[src/rtl/sata_cont_inserter_ext.sv]
// Transmit-side CONT inserter: repeats of one primitive beyond MIN_REPEAT become
// CONT followed by scrambled (or zero) filler; ALIGN passes without breaking the run.
`ifndef SATA_CONT_PRIMS
`define SATA_CONT_PRIMS
`define ALIGN_PRIM      32'h7B4A_4ABC
`define CONT_PRIM       32'h9999_AA7C
`define HOLD_PRIM       32'hD5D5_AA7C
`define SYNC_PRIM       32'hB5B5_957C
`define R_OK_PRIM       32'h3535_B57C
`define LFSR_POLYNOMIAL 16'hA011
`define LFSR_INITVALUE  48'h0000_0000_FFFF
`endif

module sata_cont_inserter_ext #(
    parameter int MIN_REPEAT = 2,
    parameter int FILL_MODE  = 0,
    parameter int CNT_WIDTH  = 16
) (
    input  logic                 clk,
    input  logic                 reset,
    input  logic                 enable,
    input  logic [31:0]          i_data,
    input  logic                 i_datak,
    output logic                 i_ready,
    output logic [31:0]          o_data,
    output logic                 o_datak,
    input  logic                 o_ready,
    output logic                 cont_active,
    output logic [CNT_WIDTH-1:0] cont_cnt
);
    typedef enum logic [1:0] {ST_PASS, ST_CONT, ST_FILL} state_t;

    localparam logic [4:0] RUN_PASS_MAX = 5'(MIN_REPEAT);
    localparam logic [4:0] RUN_CONT     = 5'(MIN_REPEAT + 1);
    localparam logic [4:0] RUN_MAX      = 5'(MIN_REPEAT + 2);

    state_t                r_state;
    logic [31:0]           r_data;
    logic                  r_datak;
    logic [31:0]           r_last_prim;
    logic                  r_last_valid;
    logic [4:0]            r_run;
    logic [47:0]           r_lfsr;
    logic [CNT_WIDTH-1:0]  r_cnt;

    logic [4:0]            w_run_inc;
    logic [31:0]           w_filler;
    logic                  w_is_align;
    logic                  w_is_repeat;

    // 32 serial steps per beat; the new bit enters at the LSB end
    function automatic logic [47:0] lfsr_adv32(input logic [47:0] s);
        logic [47:0] r;
        r = s;
        for (int i = 0; i < 32; i++) begin
            r = {r[46:0], ^(r[15:0] & `LFSR_POLYNOMIAL)};
        end
        return r;
    endfunction

    function automatic logic [31:0] bitrev32(input logic [31:0] x);
        logic [31:0] y;
        for (int i = 0; i < 32; i++) begin
            y[i] = x[31-i];
        end
        return y;
    endfunction

    always_comb begin
        w_run_inc   = (r_run == RUN_MAX) ? r_run : r_run + 5'd1;
        w_filler    = (FILL_MODE == 1) ? 32'h0 : bitrev32(r_lfsr[47:16]);
        w_is_align  = i_datak && (i_data == `ALIGN_PRIM);
        w_is_repeat = i_datak && r_last_valid && (i_data == r_last_prim);
    end

    always_ff @(posedge clk) begin
        if (reset) begin
            r_state      <= ST_PASS;
            r_data       <= 32'h0;
            r_datak      <= 1'b0;
            r_last_prim  <= 32'h0;
            r_last_valid <= 1'b0;
            r_run        <= 5'd0;
            r_lfsr       <= `LFSR_INITVALUE;
            r_cnt        <= '0;
        end else if (o_ready) begin
            r_lfsr <= lfsr_adv32(r_lfsr);
            if (!enable) begin
                r_data       <= i_data;
                r_datak      <= i_datak;
                r_run        <= 5'd0;
                r_last_valid <= 1'b0;
                r_state      <= ST_PASS;
            end else if (w_is_align) begin
                r_data  <= i_data;
                r_datak <= 1'b1;
            end else if (w_is_repeat) begin
                r_run <= w_run_inc;
                if (w_run_inc <= RUN_PASS_MAX) begin
                    r_data  <= i_data;
                    r_datak <= 1'b1;
                    r_state <= ST_PASS;
                end else if (w_run_inc == RUN_CONT) begin
                    r_data  <= `CONT_PRIM;
                    r_datak <= 1'b1;
                    r_state <= ST_CONT;
                    r_cnt   <= (r_cnt == {CNT_WIDTH{1'b1}}) ? r_cnt : r_cnt + 1'b1;
                end else begin
                    r_data  <= w_filler;
                    r_datak <= 1'b0;
                    r_state <= ST_FILL;
                end
            end else begin
                r_data  <= i_data;
                r_datak <= i_datak;
                r_state <= ST_PASS;
                if (i_datak) begin
                    r_last_prim  <= i_data;
                    r_last_valid <= 1'b1;
                    r_run        <= 5'd1;
                end else begin
                    r_last_valid <= 1'b0;
                    r_run        <= 5'd0;
                end
            end
        end
    end

    assign i_ready     = o_ready;
    assign o_data      = r_data;
    assign o_datak     = r_datak;
    assign cont_active = (r_state != ST_PASS);
    assign cont_cnt    = r_cnt;
endmodule
[config.mk]
export PLATFORM = asap7
export DESIGN_NAME = sata_cont_inserter_ext
export DESIGN_NICKNAME = d
export VERILOG_FILES = /design/src/rtl/sata_cont_inserter_ext.sv
export SDC_FILE = /design/constraint.sdc
export NUM_CORES = 1
export LEC_CHECK = 0
export ABC_CLOCK_PERIOD_IN_PS = 810
export BUFFER_PORTS_ARGS = -buffer_cell BUFx2_ASAP7_75t_R
export CAP_MARGIN = 20
export CORE_ASPECT_RATIO = 1.4
export CORE_MARGIN = 0.75
export CORE_UTILIZATION = 30
export CORNER = WC
export CTS_BUF_LIST = BUFx8_ASAP7_75t_R
export DETAILED_ROUTE_END_ITERATION = 8
export GPL_ROUTABILITY_DRIVEN = 0
export GPL_TIMING_DRIVEN = 0
export PLACE_DENSITY = 0.49
export SETUP_SLACK_MARGIN = 10.0
export SYNTH_ARGS = -nofsm -noshare
export SYNTH_HDL_FRONTEND = slang
export SYNTH_SLANG_ARGS = --single-unit
[constraint.sdc]
# times in ps, capacitances in fF
create_clock -name clk -period 810 [get_ports clk]
set_input_delay 40.5 -clock clk [delete_from_list [all_inputs] [get_ports clk]]
set_output_delay 40.5 -clock clk [all_outputs]
set_load 0.5 [all_outputs]
# Yosys cells after proc, flatten, opt, wreduce, memory -nomap -nowiden
# Index checks and enable logic that the tools add are counted.
dict set report word_totals {
  reg_bits 137
  word_cells 86
}
dict set report classes {
  addsub 2
  magnitude_cmp 1
  eq_ne 7
  mux 24
  bitwise_logic 4
  reduce_logical 40
}
# operator count
set ops {}
lappend ops {{$reduce_xor A16 Y1} 32}
lappend ops {{$mux W32} 5}
lappend ops {{$eq A32 B31 Y1 const B} 1}
lappend ops {{$eq A32 B32 Y1} 1}
lappend ops {{$mux W5} 4}
lappend ops {{$add A16 B1 Y16 const B} 1}
lappend ops {{$eq A16 B16 Y1 const B} 1}
lappend ops {{$mux W1} 10}
lappend ops {{$mux W2} 5}
lappend ops {{$reduce_and A7 Y1} 1}
lappend ops {{$add A5 B1 Y5 const B} 1}
lappend ops {{$eq A5 B2 Y1 const B} 1}
lappend ops {{$eq A5 B3 Y1 const B} 1}
lappend ops {{$le A5 B2 Y1 const B} 1}
lappend ops {{$reduce_and A5 Y1} 1}
lappend ops {{$ne A2 B2 Y1 const B} 2}
lappend ops {{$not A1 Y1} 4}
lappend ops {{$logic_and A1 B1 Y1} 3}
lappend ops {{$reduce_and A3 Y1} 1}
lappend ops {{$reduce_and A2 Y1} 1}
lappend ops {{$reduce_bool A2 Y1} 1}

# Logic depth before layout (Yosys ltp)
# Gate-level depths: netlist (run 1).
dict set report logic_depth {
  depth_word 32
  mapped_depth 17
}

# Worst setup path after synthesis (run 1)
# OpenSTA, ideal clock, no wires.
dict set report synth_path {
  kind {register -> register}
  start {register r_lfsr[2]}
  end {register r_lfsr[4]}
  setup_ps 27.9
  arrival_time_ps 897.0
  path_slack_ps -115.0
  stages_incl_launch_ff 17
  n_path_buf 0
  synth_period_minus_slack_ps 925.0
  cell_sequence {DFFHQNx1 -> XNOR2x1 -> XNOR2x2 -> XOR2x2 -> XNOR2x1 -> XNOR2x2 -> XNOR2x1 -> XOR2x2 -> XNOR2x1 -> XNOR2x2 -> XNOR2x1 -> XNOR2x1 -> XNOR2x2 -> XNOR2x1 -> XNOR2x1 -> OA21x2 -> OR2x2}
}
dict set report synth_via {
  elab_chain_len 26
}
# item line
set synth_lines {}
lappend synth_lines {{from (decl)} 43} ;# logic [47:0] r_lfsr;
lappend synth_lines {{from (signal assigned)} 84} ;# r_lfsr <= `LFSR_INITVALUE;
lappend synth_lines {{from (signal assigned)} 87} ;# r_lfsr <= lfsr_adv32(r_lfsr);
lappend synth_lines {{$reduce_xor A16 Y1 (25 in series)} 56} ;# r = {r[46:0], ^(r[15:0] & `LFSR_POLYNOMIAL)};
lappend synth_lines {{$reduce_xor A16 Y1 *} 56}
# Every way passes the cells marked *; elsewhere a longest branch is shown, timed or not.
# A chain may end at the register's enable or synchronous reset.

# Final worst setup path (run 1)
dict set report layout_path {
  start {register r_lfsr[12]}
  end {register r_lfsr[2]}
}
dict set report layout_via {
  elab_chain_len 29
}
# item line
set layout_lines {}
lappend layout_lines {{$reduce_xor A16 Y1 (28 in series)} 56}
lappend layout_lines {{$reduce_xor A16 Y1 *} 56}
# Marks and branches as above.

==> results of run 1 <==
-- cell usage in the layout (no fill, tap or decap), types with 7 or more instances in the layout --
cell type | netlist | routed
AND2x2 | 19 | 19
AND3x1 | 13 | 13
AND4x1 | 9 | 9
AO21x1 | 20 | 20
AOI211x1 | 14 | 14
BUFx2 | 116 | 256
BUFx3 | 0 | 10
BUFx6f | 2 | 7
BUFx8 | 0 | 20
DFFHQNx1 | 137 | 134
INVx1 | 98 | 99
NAND2x1 | 120 | 119
NOR2x1 | 24 | 24
OA211x2 | 102 | 102
OA21x2 | 21 | 21
OA22x2 | 10 | 10
OR2x2 | 18 | 18
OR3x1 | 14 | 12
OR4x1 | 10 | 10
XNOR2x1 | 29 | 29
XNOR2x2 | 64 | 64
XOR2x2 | 49 | 49
-- per-layer routing --
metal / global-route usage, % / part of all wire [%]
M2: 16.4 / 37
M3: 18.7 / 56
M4: 1.37 / 4.0
M5: 2.01 / 2.1
M6: 0 / 0
M7: 0 / 0
-- worst reg2reg max path, delay by kind of cell (launching register included) --
kind / cells / stage delay [ps]
flops: 1 / 112
xor+xnor: 13 / 673
buf+inv: 2 / 61
compound gates: 1 / 33
simple gates: 1 / 17
-- state kept, by name (all words and copies together), names as in the netlist --
name,cells
cont_cnt,16
o_data,32
o_datak,1
r_last_prim,32
r_last_valid,1
r_lfsr,48
r_run,5
r_state,2
-- how the worst max path moves through the flow --
| stage | depth (start not counted) | end | from |
|---|---|---|---|
| 6_report | 17 | r_lfsr[2] | r_lfsr[12] |
| 5_1_grt | 17 | r_lfsr[0] | r_lfsr[12] |
| 4_1_cts | 18 | r_lfsr[0] | r_lfsr[12] |
| 3_5_place_dp | 16 | r_lfsr[0] | r_lfsr[12] |
| 3_3_place_gp | 16 | r_lfsr[0] | r_lfsr[12] |
| 2_1_floorplan | 16 | r_lfsr[0] | r_lfsr[11] |
-- area by class of cell --
type / count / area (um2)
inverter: 98 / 4.29
clock buffer: 20 / 3.50
tap: 174 / 5.07
clock inverter: 12 / 0.904
sequential: 137 / 40.0
timing repair buffer: 155 / 11.8
fill: 1979 / 255
multi-input combinational: 562 / 66.7
buffer: 118 / 8.75
-- metrics by stage --
stage | setup WS, ps | hold slack (ps) | instances | utilization (%) | TNS, ps
2_1_floorplan | -112 | 71.8 | 915 | - | -623
3_3_place_gp | -190 | 87.9 | 1175 | 33.0 | -1406
3_5_place_dp | -190 | 87.1 | 1175 | 33.0 | -1385
4_1_cts | -109 | 6.31 | 1265 | 35.4 | -700
5_1_grt | -129 | 5.63 | 1276 | 35.6 | -900
6_report | -110 | 8.35 | 1276 | 35.6 | -729
-- cell families (layout without fill, tap and decap cells) --
kind of cell              count (synthesis)  count (layout)  synth area share [%]
AOI/OAI and AO/OA                       181             181                  18.0
DFF                                     137             137                  33.4
and+or+nand+nor                         236             236                  17.8
buffers and inverters                   216             403                  10.9
xor gates and xnor gates                145             145                  19.9
-- repair_timing --
item                       CTS  global route
resized for setup           10             3
setup endpoints to repair   19            13
setup buffers               58            11
pin swaps                   39             9
==> results.sh, run 1 <==
export IMPL_wire_per_inst_um=2.36
export IMPL_core_um2=396
export IMPL_setup_ws_ps=-110
export IMPL_dr_pass1_iters=4
export IMPL_cts_buffer_depth=2
export IMPL_grt_pass1_wl_um=4470
export IMPL_cts_sinks=137
export IMPL_crit_top_cell="XNOR2x2"
export IMPL_ios=88
export IMPL_rsz0062_at_grt="yes"
export IMPL_synth_warnings=1
export IMPL_dpl_cell_area_um2=131
export IMPL_failed_checks="negative setup slack"
export IMPL_num_vias=8189
export IMPL_arrival_ps=987
export IMPL_hpwl_um=2310
export IMPL_finClkSkew_ps=6.09
export IMPL_crit_family="XOR/XNOR gates"
export IMPL_worst_setup_path_end_kind="register"
export IMPL_clock_latency_ps=93
export IMPL_path_clk_slew_ps=24
export IMPL_synth_common_cells="DFFHQNx1, NAND2x1, BUFx2"
export IMPL_grt_use_total_pct=8.02
export IMPL_path_buf_inv=2
export IMPL_via_per_inst=6.42
export IMPL_synthArstFlopShare_pct=0
export IMPL_synth_area_um2=119
export IMPL_rows=87
export IMPL_final_period_utilization_pct=114
export IMPL_setup_viol=9
export IMPL_synth_top_area_share_pct=33.4
export IMPL_cts_root_buf="BUFx8"
export IMPL_worst_path_largest_cell_delay_ps=112
export IMPL_antenna_cells=0
export IMPL_drc=0
export IMPL_crit_path_start_kind="register"
export IMPL_min_period_ps=920
export IMPL_drive_gt1_share_pct=54.0
export IMPL_worst_pin_slew_ps=107
export IMPL_nNetsFinal=1126
export IMPL_worstHoldStart="reset"
export IMPL_synthFlopType="DFFHQNx1"
export IMPL_wl_m4_um=122
export IMPL_area_growth_pct=18.1
export IMPL_r2r_end="r_lfsr[2]"
export IMPL_worstPathCellList="XNOR2x2 -> XNOR2x1 -> XNOR2x2 -> BUFx3 -> XNOR2x2 -> XNOR2x2 -> XNOR2x2 -> XOR2x2 -> BUFx6f -> XNOR2x2 -> XNOR2x1 -> XNOR2x2 -> XNOR2x1 -> XNOR2x2 -> XNOR2x2 -> AO21x1 -> NAND2x1"
export IMPL_seq_area_frac_synth_pct=33.4
export IMPL_yosys_top_cells_area="DFFHQNx1, OA211x2, NAND2x1, XNOR2x2, BUFx2"
export IMPL_grt_max_degree=17
export IMPL_die_w_um=18.4
export IMPL_cp_data_required_time_ps=877
export IMPL_worst_r2r_setup_slack_ps=-110
export IMPL_portBuffers=86
export IMPL_maxSlewHeadroom_pct=66.6
export IMPL_postRouteAntennaNets=0
export IMPL_clock_fmax_mhz=1090
export IMPL_syn_area_per_cell_um2=0.131
export IMPL_ff2ff_path_depth=17
export IMPL_yosys_area_top_type="DFFHQNx1"
export IMPL_max_cap_violations=0
export IMPL_status="finished, violations left"
export IMPL_finalHoldViolations=0
export IMPL_grt_overflow=0
export IMPL_syn_inst=915
export IMPL_htreeDepth=4
export IMPL_hold_buffers=0
export IMPL_min_to="r_lfsr[10]"
export IMPL_design_area_um2=141
export IMPL_wl_m3_um=1700
export IMPL_drtIter0Drc=140
export IMPL_rr_startpoint="r_lfsr[12]"
export IMPL_worstSetupPathType="register to register"
export IMPL_hold_class="primary input to register"
export IMPL_start_util_pct=30.2
export IMPL_totalWireLength_um=3010
export IMPL_m2_length_um=1130
export IMPL_synth_seq_cells=137
export IMPL_hold_depth=2
export IMPL_cts_tree="built"
export IMPL_die_area_um2=461
export IMPL_synth_nets=952
export IMPL_numCtsBuffers=17
export IMPL_crit_slowest_cell="DFFHQNx2"
export IMPL_critPathMaxFanout=4
export IMPL_finalMaxSlewViolations=0
export IMPL_die_y_um=25.1
export IMPL_grt_pass1_vias=7738
export IMPL_synth_cell_types=29
export IMPL_yosysMostFrequentCell="DFFHQNx1"
Power of run 1 is not shown: default switching activity piles up to over one toggle a cycle in this logic, so the estimate is an artifact.
==> run 2, diff against run 1 <==
- ABC_AREA: unset -> 1
- CORE_MARGIN: 0.75 -> 1.2
- PLACE_DENSITY: 0.49 -> 0.48
==> run 2 against run 1 <==
The flow still finishes with violations (negative setup slack). Count of clock-buffer cells in the layout is 3 lower. Sequential share of layout area is 4.1 points lower. Die area is 22% higher. Core utilization is 1.4 points higher.
==> results.sh, run 2 <==
export IMPL_status="finished, violations left"
export IMPL_failed_checks="negative setup slack"
export IMPL_maxSlewHeadroom_pct=63.9
export IMPL_rsz0062_at_grt="yes"
export IMPL_syn_area_per_cell_um2=0.122
export IMPL_cts_buffer_depth=2
export IMPL_m2_length_um=1420
export IMPL_num_vias=10631
export IMPL_start_util_pct=30.5
export IMPL_fillers=2286
export IMPL_finalHoldViolations=0
export IMPL_worstHoldStart="i_data[1]"
export IMPL_postRouteAntennaNets=0
export IMPL_seq_area_um2=40.0
export IMPL_cts_sinks=137
export IMPL_drive_gt1_share_pct=41.1
export IMPL_crit_top_cell="XOR2x2"
export IMPL_rows=92
export IMPL_drc=0
export IMPL_largest_reg_flops=48
export IMPL_synth_common_cells="INVx1, DFFHQNx1, AOI21x1"
export IMPL_ios=88
export IMPL_finClkSkew_ps=7.51
export IMPL_crit_path_start_kind="register"
export IMPL_rr_startpoint="r_lfsr[12]"
export IMPL_worst_setup_path_end_kind="register"
export IMPL_grt_overflow=0
export IMPL_tns_ps=-5968
export IMPL_grt_pass1_vias=9838
export IMPL_dr_pass1_iters=4
export IMPL_critPathMaxFanout=8
export IMPL_hold_class="primary input to register"
export IMPL_final_util_pct=37.0
export IMPL_grt_pass1_wl_um=5780
export IMPL_dpl_cell_area_um2=149
export IMPL_clock_latency_ps=94
export IMPL_seq_area_frac_synth_pct=29.4
export IMPL_r2r_end="r_lfsr[1]"
export IMPL_synth_seq_cells=137
export IMPL_min_period_ps=1396
export IMPL_grt_use_total_pct=8.48
export IMPL_totalWireLength_um=3950
export IMPL_yosysMostFrequentCell="INVx1"
export IMPL_max_cap_violations=0
export IMPL_hpwl_um=3160
export IMPL_antenna_cells=0
export IMPL_final_common_cell="BUFx2"
export IMPL_numCtsBuffers=17
export IMPL_crit_slowest_cell="DFFHQNx1"
export IMPL_multi_input_area_um2=88.4
export IMPL_synth_top_area_share_pct=29.4
export IMPL_synth_warnings=1
export IMPL_die_w_um=20.4
export IMPL_htreeDepth=4
export IMPL_synth_nets=1150
export IMPL_finalMaxSlewViolations=0
export IMPL_portBuffers=86
export IMPL_worstSetupPathType="register to register"
export IMPL_die_area_um2=562
export IMPL_largest_register="r_lfsr"
export IMPL_path_buf_inv=3
export IMPL_min_to="r_last_prim[1]"
export IMPL_path_clk_slew_ps=25
export IMPL_area_growth_pct=21.3
export IMPL_wire_per_inst_um=2.57
export IMPL_design_area_um2=165
export IMPL_cts_tree="built"
export IMPL_cp_data_required_time_ps=885
export IMPL_crit_family="XOR/XNOR gates"
export IMPL_final_period_utilization_pct=172
export IMPL_hold_depth=4
export IMPL_core_um2=445
export IMPL_ff2ff_path_depth=31
export IMPL_yosys_top_cells_area="DFFHQNx1, AOI21x1, XOR2x2, AO21x1, OAI21x1"
export IMPL_worst_path_largest_cell_delay_ps=99
export IMPL_clock_fmax_mhz=717
export IMPL_drtIter0Drc=156
export IMPL_via_per_inst=6.92
export IMPL_wl_m4_um=196
export IMPL_wl_m3_um=2260
export IMPL_synth_area_um2=136
export IMPL_worst_pin_slew_ps=115
export IMPL_worst_r2r_setup_slack_ps=-586
export IMPL_setup_ws_ps=-586
export IMPL_yosys_area_top_type="DFFHQNx1"
export IMPL_grt_max_degree=17
export IMPL_arrival_ps=1470
export IMPL_setup_viol=19
export IMPL_syn_inst=1113
export IMPL_synth_cell_types=35
export IMPL_die_y_um=27.6
export IMPL_cts_root_buf="BUFx8"
export IMPL_nNetsFinal=1376
export IMPL_place_ws_ps=-742
export IMPL_final_cell_mix="BUFx2, DFFHQNx1, INVx1"
export IMPL_synthArstFlopShare_pct=0
export IMPL_synthFlopType="DFFHQNx1"
## run 2: changes by cell type after synthesis, moves of 40 or more
cell,before,now
AOI21x1,3,116
BUFx2,116,55
NOR2x1,24,81
INVx1,98,144
AO21x1,20,89
XNOR2x2,64,24
OA21x2,21,71
OAI21x1,5,65
OA211x2,102,10
## run 2: layer usage
| layer | track usage, % | share of wire, % | vias to the layer above |
|---|---|---|---|
| M2 | 16.8 | 36 | 5983 |
| M7 | 0 | 0 | - |
| M1 | - | - | 4210 |
| M3 | 20.2 | 57 | 375 |
| M4 | 1.53 | 5.0 | 63 |
| M6 | 0 | 0 | 0 |
| M5 | 1.84 | 2.1 | 0 |
## run 2: what timing repair did
item | in CTS | in global routing
endpoints found under the setup margin | 25 | 23
resized for setup | 42 | 27
setup buffers | 82 | 29
endpoints found under the hold margin | 11 | 0
pin swaps | 71 | 59
gates cloned | 1 | 0
hold buffers | 11 | 0
## run 2: logic make-up after synthesis
family | after synthesis | share of synthesized area, %
AO/OA/AOI/OAI | 390 | 31.5
AND/OR/NAND/NOR | 303 | 21.9
buffers and inverters | 204 | 7.88
flip-flops | 137 | 29.4
XOR/XNOR | 79 | 9.36
## run 2: cell type report
type / count / share of cell area, %
buffer: 56 / 2.57
clock buffer: 17 / 1.80
clock inverter: 15 / 0.760
inverter: 147 / 4.08
multi-input combinational: 773 / 53.6
sequential: 137 / 24.2
tap: 184 / 3.25
timing repair buffer: 207 / 9.69
## run 2: tightest hold or removal path: cells and delay by family
kind,cells,cell delay (ps)
AOI/OAI and AO/OA,2,41
buffers and inverters,2,49
## run 2: worst max-delay path by stage
stage / startpoint / to / slack, ps / cells after the start
2_1_floorplan: r_lfsr[3] / r_lfsr[1] / -592 / 29
3_3_place_gp: r_lfsr[3] / r_lfsr[1] / -733 / 32
3_5_place_dp: r_lfsr[3] / r_lfsr[1] / -742 / 32
4_1_cts: r_lfsr[12] / r_lfsr[1] / -592 / 31
5_1_grt: r_lfsr[12] / r_lfsr[1] / -637 / 31
6_report: r_lfsr[12] / r_lfsr[1] / -586 / 31
## run 2: stage by stage
step / std cells / hold WS (ps)
global route: 1536 / 13.1
floorplan: 1113 / 57.6
finish: 1536 / 18.8
CTS: 1508 / 11.0
global placement: 1383 / 81.0
detailed placement: 1383 / 81.7
Power of run 2 is left out for the same reason.
==> run 3, diff against run 2 <==
- CORE_ASPECT_RATIO: 1.4 -> 0.8
- SKIP_LAST_GASP: unset -> 1
==> run 3 against run 2 <==
Critical path depth fell by 1. Sequential share of layout area increased by 0.37 points. Critical path type unchanged. Core utilization shrank 0.27 points. Die area fell by 0.14%. Register-to-register slack got worse by 9 ps. The flow still finishes with violations (negative setup slack). Via count rose by 4.4%. Clock skew is 0.68 ps lower. Largest cell class unchanged. Final cell count down 3.3%. Hold slack worse by 14 ps. Fmax decreased by 0.67%.
==> results.sh, run 3 (synthesized netlist as in run 2, its figures left out) <==
export IMPL_tns_ps=-6070
export IMPL_via_per_inst=7.47
export IMPL_arrival_ps=1479
export IMPL_grt_use_total_pct=8.38
export IMPL_die_area_um2=562
export IMPL_portBuffers=86
export IMPL_start_util_pct=30.8
export IMPL_worst_setup_path_end_kind="register"
export IMPL_worst_path_largest_cell_delay_ps=96
export IMPL_final_util_pct=36.8
export IMPL_min_period_ps=1405
export IMPL_worst_r2r_setup_slack_ps=-595
export IMPL_final_period_utilization_pct=173
export IMPL_numCtsBuffers=17
export IMPL_finalHoldViolations=0
export IMPL_final_cell_mix="BUFx2, DFFHQNx1, INVx1"
export IMPL_max_cap_violations=0
export IMPL_finClkSkew_ps=6.83
export IMPL_path_clk_slew_ps=24
export IMPL_cts_sinks=137
export IMPL_grt_overflow=0
export IMPL_grt_pass1_wl_um=5690
export IMPL_crit_slowest_cell="DFFHQNx1"
export IMPL_place_ws_ps=-738
export IMPL_largest_register="r_lfsr"
export IMPL_setup_viol=18
export IMPL_worstSetupPathType="register to register"
export IMPL_multi_input_area_um2=87.9
export IMPL_cts_root_buf="BUFx8"
export IMPL_hpwl_um=3130
export IMPL_dr_pass1_iters=4
export IMPL_wire_per_inst_um=2.65
export IMPL_htreeDepth=4
export IMPL_finalMaxSlewViolations=0
export IMPL_final_common_cell="BUFx2"
export IMPL_clock_latency_ps=94
export IMPL_rsz0062_at_grt="yes"
export IMPL_setup_ws_ps=-595
export IMPL_failed_checks="negative setup slack"
export IMPL_place_inst=1337
export IMPL_stdcell_count=1486
export IMPL_nNetsFinal=1372
export IMPL_largest_reg_flops=48
export IMPL_cts_tree="built"
export IMPL_drc=0
export IMPL_rows=69
export IMPL_num_vias=11094
export IMPL_totalWireLength_um=3950
export IMPL_antenna_cells=0
export IMPL_maxSlewHeadroom_pct=54.4
export IMPL_cts_buffer_depth=2
export IMPL_drtIter0Drc=162
export IMPL_cp_data_required_time_ps=884
export IMPL_drive_gt1_share_pct=40.4
export IMPL_hold_class="primary input to register"
export IMPL_crit_path_start_kind="register"
export IMPL_fillers=2251
export IMPL_ios=88
export IMPL_grt_pass1_vias=9553
export IMPL_seq_area_um2=39.9
export IMPL_die_w_um=26.2
export IMPL_critPathMaxFanout=5
export IMPL_clock_fmax_mhz=712
export IMPL_grt_max_degree=17
export IMPL_postRouteAntennaNets=0
export IMPL_die_y_um=21.4
export IMPL_crit_top_cell="XOR2x2"
export IMPL_area_growth_pct=19.4
export IMPL_core_um2=442
export IMPL_worst_pin_slew_ps=146
export IMPL_status="finished, violations left"
[run 3: cell count changes in the layout (fill, tap and decap cells not counted), sizes merged]
| cell | delta |
|---|---|
| BUF | -3 |
| XOR2 | -1 |
[run 3: what timing repair did]
| action | CTS | global route |
|---|---|---|
| gates resized for setup | 45 | 20 |
| endpoints found under the setup margin | 23 | 22 |
| hold buffers | 9 | 1 |
| setup buffers | 77 | 36 |
| endpoints found under the hold margin | 9 | 1 |
| pin swaps | 53 | 50 |
[run 3: worst max-delay path, delay by kind of cell, from the launching register on]
family / cells / cell delay [ps]
XOR/XNOR: 10 / 595
AO/OA/AOI/OAI: 11 / 373
AND/OR/NAND/NOR: 4 / 158
buffers and inverters: 5 / 156
flip-flops: 1 / 96
[run 3: routing by layer]
metal / routed length (um) / global-route usage (%)
M2: 1830 / 22.6
M3: 1590 / 13.6
M4: 462 / 3.62
M5: 64 / 1.53
M6: 0 / 0
M7: 0 / 0
[run 3: final cells by class]
cell class                      count  area share [%]
Sequential cell                   137            24.6
Multi-Input combinational cell    772            54.1
Timing Repair Buffer              204            9.55
Inverter                          147            4.14
Clock inverter                     15           0.638
Clock buffer                       17            1.83
Tap cell                          138            2.48
Buffer                             56            2.60
[run 3: path summary, 6_finish.rpt]
| path | startpoint | to | cells past startpoint |
|---|---|---|---|
| setup / recovery | r_lfsr[12] | r_lfsr[1] | 30 |
| hold / removal | i_data[21] | r_last_prim[21] | 2 |
| setup reg to reg | r_lfsr[12] | r_lfsr[1] | 30 |
| hold reg to reg | r_last_prim[20] | r_last_prim[20] | 1 |
[run 3: metrics by stage]
step                      hold WS, ps  cell area, um2
after floorplan                  57.6             137
after global placement           81.4             147
after detailed placement         82.2             147
after CTS                       0.266             159
after global routing            0.728             162
final                            4.41             162
Power of run 3 is left out for the same reason.
